$ cat config.mk
export PLATFORM = ihp-sg13g2
export DESIGN_NAME = mux_seq_gen
export DESIGN_NICKNAME = d
export VERILOG_FILES = /design/src/rtl/mux_seq_gen.sv
export SDC_FILE = /design/constraint.sdc
export NUM_CORES = 2
export LEC_CHECK = 0
export BUFFER_PORTS_ARGS = -buffer_cell sg13g2_buf_2
export CAP_MARGIN = 0
export CELL_PAD_IN_SITES_DETAIL_PLACEMENT = 0
export CELL_PAD_IN_SITES_GLOBAL_PLACEMENT = 2
export CORE_AREA = 30 30 525 528
export CTS_CLUSTER_DIAMETER = 30
export DETAILED_ROUTE_END_ITERATION = 8
export DIE_AREA = 0 0 555 558
export GPL_ROUTABILITY_DRIVEN = 0
export GPL_TIMING_DRIVEN = 0
export PLACE_DENSITY = 0.72
export SLEW_MARGIN = 5
export SYNTH_ARGS = -nofsm -noshare
export SYNTH_HDL_FRONTEND = slang
export SYNTH_SLANG_ARGS = --single-unit
$ cat constraint.sdc
create_clock -name clk -period 31.5 [get_ports clk]
set_input_delay 3.15 -clock clk [delete_from_list [all_inputs] [get_ports clk]]
set_output_delay 3.15 -clock clk [all_outputs]
set_load 0.1 [all_outputs]
$ cat src/rtl/mux_seq_gen.sv
// Successor sequencer/mux for the VPU butterfly: issues a0/a1 or b0 reads, interleaves the
// returned lanes onto the o1/o2 groups and tags beats that lie in the negate region.
module mux_seq_gen #(
  parameter int unsigned DATA_WIDTH = 64,
  parameter int unsigned LANES      = 4,
  parameter int unsigned ADDR_WIDTH = 12,
  parameter int unsigned BRAM_LAT   = 2,
  parameter int unsigned URAM_LAT   = 5,
  parameter int unsigned ALIGN_W    = 4
) (
  input  logic                        clk,
  input  logic                        rst,
  input  logic                        i_en,
  input  logic                        i_start,
  input  logic                        i_mode,
  input  logic [3:0]                  i_n,
  input  logic [ADDR_WIDTH:0]         i_len,
  input  logic [ALIGN_W-1:0]          i_align,
  input  logic [LANES*DATA_WIDTH-1:0] i_data_a0,
  input  logic [LANES*DATA_WIDTH-1:0] i_data_a1,
  input  logic [LANES*DATA_WIDTH-1:0] i_data_b0,
  input  logic [LANES*DATA_WIDTH-1:0] i_data_c1,
  output logic [ADDR_WIDTH-1:0]       o_addr_a0,
  output logic [ADDR_WIDTH-1:0]       o_addr_a1,
  output logic [ADDR_WIDTH-1:0]       o_addr_b0,
  output logic                        o_en_bram_a0,
  output logic                        o_en_bram_a1,
  output logic                        o_en_bram_b0,
  output logic [LANES*DATA_WIDTH-1:0] o_data_o1,
  output logic [LANES*DATA_WIDTH-1:0] o_data_o2,
  output logic [3:0]                  o_n,
  output logic                        o_valid,
  output logic                        o_negate,
  output logic                        o_busy,
  output logic                        o_done
);

  localparam int unsigned DEPTH   = 1 << ADDR_WIDTH;
  localparam int unsigned HALF    = DEPTH / 2;
  localparam int unsigned LEN_W   = ADDR_WIDTH + 1;
  localparam int unsigned BUS_W   = LANES * DATA_WIDTH;
  localparam int unsigned MAX_LAT = (BRAM_LAT > URAM_LAT) ? BRAM_LAT : URAM_LAT;
  localparam int unsigned LAT_W   = $clog2(MAX_LAT + 1);
  localparam logic [ADDR_WIDTH-1:0] A1_BASE = ADDR_WIDTH'(HALF);

  typedef enum logic [1:0] {IDLE, ALIGN, ISSUE, DRAIN} state_t;

  state_t             state;
  logic               mode_q;
  logic [LEN_W-1:0]   len_q;
  logic [LEN_W-1:0]   k;
  logic [ALIGN_W-1:0] cnt_align;
  logic [LAT_W-1:0]   cnt_drain;
  logic [MAX_LAT-1:0] vpipe;
  logic [LEN_W-1:0]   ktag [MAX_LAT];

  logic [LEN_W-1:0]   len_c;
  logic [LEN_W-1:0]   thr;
  logic [LAT_W-1:0]   lat_sel;
  logic               v_tap;
  logic [LEN_W-1:0]   k_tap;
  logic               issue;
  logic [BUS_W-1:0]   x_bus, y_bus, o1_c, o2_c;

  assign lat_sel = mode_q ? LAT_W'(URAM_LAT) : LAT_W'(BRAM_LAT);
  assign issue   = o_en_bram_a0 | o_en_bram_b0;

  // Mode 0 can only walk the lower half of the BRAM pair.
  always_comb begin
    len_c = i_len;
    if (!i_mode && (i_len > LEN_W'(HALF))) len_c = LEN_W'(HALF);
  end

  // Negate threshold saturates at one beat for small transforms.
  always_comb begin
    if (32'(o_n) >= ADDR_WIDTH) thr = LEN_W'(1);
    else                        thr = LEN_W'(DEPTH >> o_n);
  end

  // Pick the pipeline stage that lines up with the active memory latency.
  always_comb begin
    v_tap = 1'b0;
    k_tap = '0;
    for (int i = 0; i < MAX_LAT; i++) begin
      if (LAT_W'(i + 1) == lat_sel) begin
        v_tap = vpipe[i];
        k_tap = ktag[i];
      end
    end
  end

  // Lane interleave: even lanes go to o1, odd lanes to o2, X/Y alternating.
  always_comb begin
    x_bus = mode_q ? i_data_b0 : i_data_a0;
    y_bus = mode_q ? i_data_c1 : i_data_a1;
    o1_c  = '0;
    o2_c  = '0;
    for (int j = 0; j < LANES / 2; j++) begin
      o1_c[(2*j)*DATA_WIDTH   +: DATA_WIDTH] = x_bus[(2*j)*DATA_WIDTH   +: DATA_WIDTH];
      o1_c[(2*j+1)*DATA_WIDTH +: DATA_WIDTH] = y_bus[(2*j)*DATA_WIDTH   +: DATA_WIDTH];
      o2_c[(2*j)*DATA_WIDTH   +: DATA_WIDTH] = x_bus[(2*j+1)*DATA_WIDTH +: DATA_WIDTH];
      o2_c[(2*j+1)*DATA_WIDTH +: DATA_WIDTH] = y_bus[(2*j+1)*DATA_WIDTH +: DATA_WIDTH];
    end
  end

  always_ff @(posedge clk or posedge rst) begin
    if (rst) begin
      state        <= IDLE;
      mode_q       <= 1'b0;
      len_q        <= '0;
      k            <= '0;
      cnt_align    <= '0;
      cnt_drain    <= '0;
      vpipe        <= '0;
      for (int i = 0; i < MAX_LAT; i++) ktag[i] <= '0;
      o_addr_a0    <= '0;
      o_addr_a1    <= A1_BASE;
      o_addr_b0    <= '0;
      o_en_bram_a0 <= 1'b0;
      o_en_bram_a1 <= 1'b0;
      o_en_bram_b0 <= 1'b0;
      o_data_o1    <= '0;
      o_data_o2    <= '0;
      o_n          <= '0;
      o_valid      <= 1'b0;
      o_negate     <= 1'b0;
      o_busy       <= 1'b0;
      o_done       <= 1'b0;
    end else if (!i_en) begin
      // Flush: abandon the transfer, keep the last output data.
      state        <= IDLE;
      vpipe        <= '0;
      o_addr_a0    <= '0;
      o_addr_a1    <= A1_BASE;
      o_addr_b0    <= '0;
      o_en_bram_a0 <= 1'b0;
      o_en_bram_a1 <= 1'b0;
      o_en_bram_b0 <= 1'b0;
      o_valid      <= 1'b0;
      o_negate     <= 1'b0;
      o_busy       <= 1'b0;
      o_done       <= 1'b0;
    end else begin
      vpipe[0] <= issue;
      ktag[0]  <= k;
      for (int i = 1; i < MAX_LAT; i++) begin
        vpipe[i] <= vpipe[i-1];
        ktag[i]  <= ktag[i-1];
      end
      o_valid   <= v_tap;
      o_negate  <= v_tap && (k_tap < thr);
      o_data_o1 <= o1_c;
      o_data_o2 <= o2_c;
      o_done    <= 1'b0;

      case (state)
        IDLE: begin
          if (i_start && (i_len != '0)) begin
            mode_q <= i_mode;
            o_n    <= i_n;
            len_q  <= len_c;
            k      <= '0;
            o_busy <= 1'b1;
            if (!i_mode) begin
              state        <= ISSUE;
              o_en_bram_a0 <= 1'b1;
              o_en_bram_a1 <= 1'b1;
            end else if (i_align == '0) begin
              state        <= ISSUE;
              o_en_bram_b0 <= 1'b1;
            end else begin
              state     <= ALIGN;
              cnt_align <= i_align - ALIGN_W'(1);
            end
          end
        end
        ALIGN: begin
          if (cnt_align == '0) begin
            state        <= ISSUE;
            o_en_bram_b0 <= 1'b1;
          end else begin
            cnt_align <= cnt_align - ALIGN_W'(1);
          end
        end
        ISSUE: begin
          if (k == len_q - LEN_W'(1)) begin
            state        <= DRAIN;
            cnt_drain    <= lat_sel;
            o_en_bram_a0 <= 1'b0;
            o_en_bram_a1 <= 1'b0;
            o_en_bram_b0 <= 1'b0;
            o_addr_a0    <= '0;
            o_addr_a1    <= A1_BASE;
            o_addr_b0    <= '0;
          end else begin
            k <= k + LEN_W'(1);
            if (!mode_q) begin
              o_addr_a0 <= ADDR_WIDTH'(k + LEN_W'(1));
              o_addr_a1 <= A1_BASE + ADDR_WIDTH'(k + LEN_W'(1));
            end else begin
              o_addr_b0 <= ADDR_WIDTH'(k + LEN_W'(1));
            end
          end
        end
        DRAIN: begin
          if (cnt_drain == '0) begin
            state  <= IDLE;
            o_busy <= 1'b0;
            o_done <= 1'b1;
          end else begin
            cnt_drain <= cnt_drain - LAT_W'(1);
          end
        end
        default: state <= IDLE;
      endcase
    end
  end

endmodule

; ---- Yosys cells after proc, flatten, opt, wreduce, memory -nomap -nowiden
; Cells that the tools add are included.
; W data, S select, Z words.
[totals]
ff_bits = 664
out_inout_bits = 559
word_cells = 153
[op_classes]
addsub = 6
mux = 67
reduce_logical = 22
bitwise_logic = 1
n_eq_ne = 29
shifts = 1
n_lt_le_gt_ge = 3
[ops]
columns = op, n
row1 = $mux W256, 2
row2 = $mux W12, 12
row3 = $mux W13, 9
row4 = $pmux W13 S2, 1
row5 = $mux W1, 22
row6 = $ne A3 B3 Y1 const B, 7
row7 = $mux W4, 4
row8 = $reduce_and A4 Y1, 4
row9 = $mux W2, 7
row10 = $ne A2 B2 Y1 const B, 7
row11 = $add A13 B1 Y13 const B, 1
row12 = $eq A13 B13 Y1, 1
row13 = $gt A13 B12 Y1 const B, 1
row14 = $lt A13 B13 Y1, 1
row15 = $reduce_bool A13 Y1, 1
row16 = $shr A13 B4 Y13 const A, 1
row17 = $sub A13 B1 Y13 const B, 1
row18 = $add A12 B12 Y12 const A, 1
row19 = $reduce_and A6 Y1, 2
row20 = $mux W3, 3
row21 = $ne A3 B1 Y1 const B, 3
row22 = $logic_not A4 Y1, 2
row23 = $pmux W2 S4, 1
row24 = $pmux W4 S2, 1
row25 = other kinds (23), 34

; ---- Logic depth before layout (Yosys ltp)
[logic_depth]
ltp_word = 10
mapped_depth = 11
ltp_nobuf = 7

; ---- Worst setup path after synthesis
; No wires, ideal clock.
[synth_timing]
path_type = input port to flip-flop
start = in i_len[3]
end = reg o_n[0]
required_ns = 31.378
arrival_ns = 4.153
cell_stages = 8
setup_ns = 0.122
setup_slack_ns = 27.224
path_buffers = 3
cell_sequence = nor4_1 > nand3_1 > o21ai_1 > buf_1 > nand2b_1 > buf_1 > buf_1 > mux2_1
[synth_via]
elab_chain_len = 3
[synth_lines]
columns = item, line
row1 = "start, declared", 17  ; input logic [ADDR_WIDTH:0] i_len,
row2 = $reduce_bool A13 Y1, 158  ; if (i_start && (i_len != '0)) begin
row3 = $logic_and A1 B1 Y1, 158
row4 = $reduce_and A3 Y1 (no source line), --
row5 = "end signal, assigned", 160  ; o_n <= i_n;
row6 = "end, declared", 31  ; output logic [3:0] o_n,
; No other way between the ends.
; A chain may end at the register's enable or synchronous reset.

; ---- Worst setup path after layout
[layout_timing]
start = in i_en
end = reg o_data_o2[104]
[layout_lines]
columns = item, line
row1 = "start, declared", 13  ; input logic i_en,
row2 = "end signal, assigned", 123  ; o_data_o2 <= '0;
row3 = "end signal, assigned", 153  ; o_data_o2 <= o2_c;
row4 = "end, declared", 30  ; output logic [LANES*DATA_WIDTH-1:0] o_data_o2,
; No word-level cell between the ends.

==> reports/summary.txt <==
Dpl hpwl: 280500 µm
Sink Count: 653
Num CTS Buffers: 310
Crit Path Category: in2reg
Setup TNS: 0 ps
Hold Crit Endpoint: vpipe[4]$_DFF_PP0_
Switching Fraction: 31.25%
Post-synth cell types: 33
Worst clock skew: 18.31 ps
Post-Syn Area per Cell: 16.26 µm²
Fin cells: 6017
Gr ovfl total: 0
#FFs+latches synth: 653
Ys Warns: 1
Synth top area share: 55.21%
Starting density of the core: 23.67%
Hold_buf cts: 0
Sequential share of power: 30.2%
Number of port buffers: 1605
Worst-Margin Slew: 540.6 ps
WP data required: 31790 ps
Worst-Skew Late Latency: 440 ps
Die Ht: 558 µm
Vias per cell: 6.022
Commonest cells in the netlist: a21oi_1, dfrbpq_1, nor2_1
CTS max path bufs: 4
Sw Pwr: 0.001448 W
Dominant cells by area after synthesis: dfrbpq_1, a21oi_1, and2_1, nor2_1, buf_1
Vias in the first global route: 38020
Clock slew at reported path FFs: 20 ps
Violated checks: max-fanout violations
Final Setup Violations: 0
Vias post-DR: 36230
Outcome: finished with violations
I/O pin cnt: 1609
TritonCTS clock tree: built
Core area: 244800 µm²
Largest net degree at the start of global routing: 17
Main synth FF type: dfrbpq_1
Die Area: 309700 µm²
Die width: 555 µm
# Post-CTS Setup Buffers: 0
Peak supply drop: 1.179 mV
Period utilization: 15.79%
Worst EP arrival: 5260 ps
Synth Instances: 3564
Comb pwr share: 24.5%
Root buf cell: buf_16
RSZ-0062 raised after global routing: false
DR pass1 iterations: 5
Worst slew margin: 78.44%
Placed cell count: 5543
Initial antenna violation count: 21
Pwr/cell area: 50.64 nW/µm²
LEAKAGE: 10320 nW
Sequential area share after synthesis: 55.21%
Nets: 6907
Well Taps: 0
Max-fanout violation count: 1
Crit start category: primary input
Maxcap violations: 0
Worst Path Max Fanout: 8
Layout area overhead: 57.97%
Hold crit path type: reg2reg
H-tree levels: 6
Synthesized area: 57940 µm²
Final Hold Viols: 0
Synth Net Count: 4614
Hold depth: 1
Max Freq: 0.2011 GHz
Detail Route Antenna Nets: 0
Hold wc startpoint: vpipe[3]$_DFF_PP0_
Worst r2r src: mode_q$_DFFE_PP0P_
Remaining DRCs: 0
R2R setup slack: 28430 ps
Hold slack final: 257.3 ps
Dominant cell type by area after synthesis: dfrbpq_1
First-pass GRT wire length: 409900 µm
Max-slew violations: 0
Worst Reg-to-Reg Cells: 13
Clock power frac: 45.3%
Final Critical Period: 4973 ps
Share of post-route cells with drive strength above 1: 33.59%
Count leader, synth: a21oi_1
WL/cell: 53.27 µm
Row count: 131
GRT Overall Usage: 12.84%
Resized Gates After CTS: 0
# fillers: 15740
Post-Route WL: 320500 µm
Critical Path Sink Type: flip-flop
Reg2reg end: o_data_o2[100]$_DFFE_PP0P_
Internal cell power: 0.003176 W
Iteration-0 DRC Markers: 2210
## registers in the layout, summed over array words and instances, names as in the netlist, 2 cells and up
signal	flops
o_data_o1	256
o_data_o2	256
ktag	65
k	13
len_q	13
o_addr_a0	12
o_addr_b0	12
vpipe	5
cnt_align	4
o_n	4
cnt_drain	3
state	2
## cells by family after synthesis
family | after synthesis | share of synthesized area (%)
compound gates | 1135 | 17.93
mux | 86 | 2.728
flops | 653 | 55.21
xor+xnor | 23 | 0.5762
simple gates | 1295 | 18.72
buf+inv | 372 | 4.832
## layer usage
metal,track usage [%],wire length [µm],up-vias
Metal1,-,-,17400
Metal2,28.28,153300,17890
Metal3,23.10,158200,914
Metal4,0.4151,8713,32
Metal5,0,318,-
## power groups by stage
stage	registers [W]	clock network [W]	logic, W
2_1_floorplan	0.00189	0	0.000271
3_3_place_gp	0.00148	0	0.00110
3_5_place_dp	0.00140	0	0.00113
4_1_cts	0.00140	0.00209	0.00114
5_1_grt	0.00141	0.00214	0.00119
6_report	0.00140	0.00210	0.00113
## metrics by stage
stage | cell area, µm² | setup slack, ps | util (%) | power (W)
final | 91530 | 26530 | 37.39 | 0.004635
after global routing | 91530 | 26360 | 37.39 | 0.004751
after CTS | 91500 | 26430 | 37.37 | 0.004626
after detailed placement | 75210 | 25910 | 30.72 | 0.002536
after global placement | 72500 | 11240 | 29.61 | 0.002574
after floorplan | 57940 | 17190 | - | 0.002161
## critical path: stages
cell and delay (ps):
buf_1 140, buf_1 280, buf_1 200, buf_1 300, buf_1 260, buf_1 310, buf_1 210, buf_1 280
a21oi_1 130
## cell type report
class                           instances  area, µm²  area share, %
Inverter                               44      239.5         0.2617
Clock buffer                          348      15550          16.98
Multi-Input combinational cell       2539      23150          25.29
Timing Repair Buffer                 1981      17290          18.89
Buffer                                328       2560          2.797
Clock inverter                        121      736.6         0.8048
Sequential cell                       653      31990          34.95
Antenna cell                            3      16.33        0.01784
## worst max-delay path by stage
stage / slack, ps / to / startpoint / depth (start not counted)
floorplan: 17190 / cnt_align[0]$_DFFE_PP0P_ / rst / 1
finish: 26530 / o_data_o2[104]$_DFFE_PP0P_ / i_en / 9
global route: 26360 / o_data_o2[96]$_DFFE_PP0P_ / i_en / 9
global placement: 11240 / o_data_o2[234]$_DFFE_PP0P_ / rst / 2
CTS: 26430 / o_data_o2[96]$_DFFE_PP0P_ / i_en / 9
detailed placement: 25910 / o_data_o2[96]$_DFFE_PP0P_ / i_en / 9
## cell usage in the layout (no fill, tap or decap), types with 4 or more instances in the layout
master	synthesis	routed
buf_1	307	683
a21o_1	4	4
xor2_1	8	8
nor2b_1	17	17
nand2b_1	10	10
nand3b_1	8	8
and3_1	4	4
a221oi_1	7	7
nand4_1	20	20
o21ai_1	56	56
and4_1	5	5
nor4_1	13	13
or2_1	9	9
a21oi_1	1051	1051
xnor2_1	15	15
buf_8	9	20
nor2_1	536	536
buf_2	10	1615
buf_16	0	337
a22oi_1	15	15
nor3_1	21	21
mux2_1	85	85
nand3_1	77	77
dfrbpq_1	653	653
inv_1	44	124
nand2_1	44	44
and2_1	527	527
inv_2	0	40
Note: power is estimated with default switching activity, not from simulation.
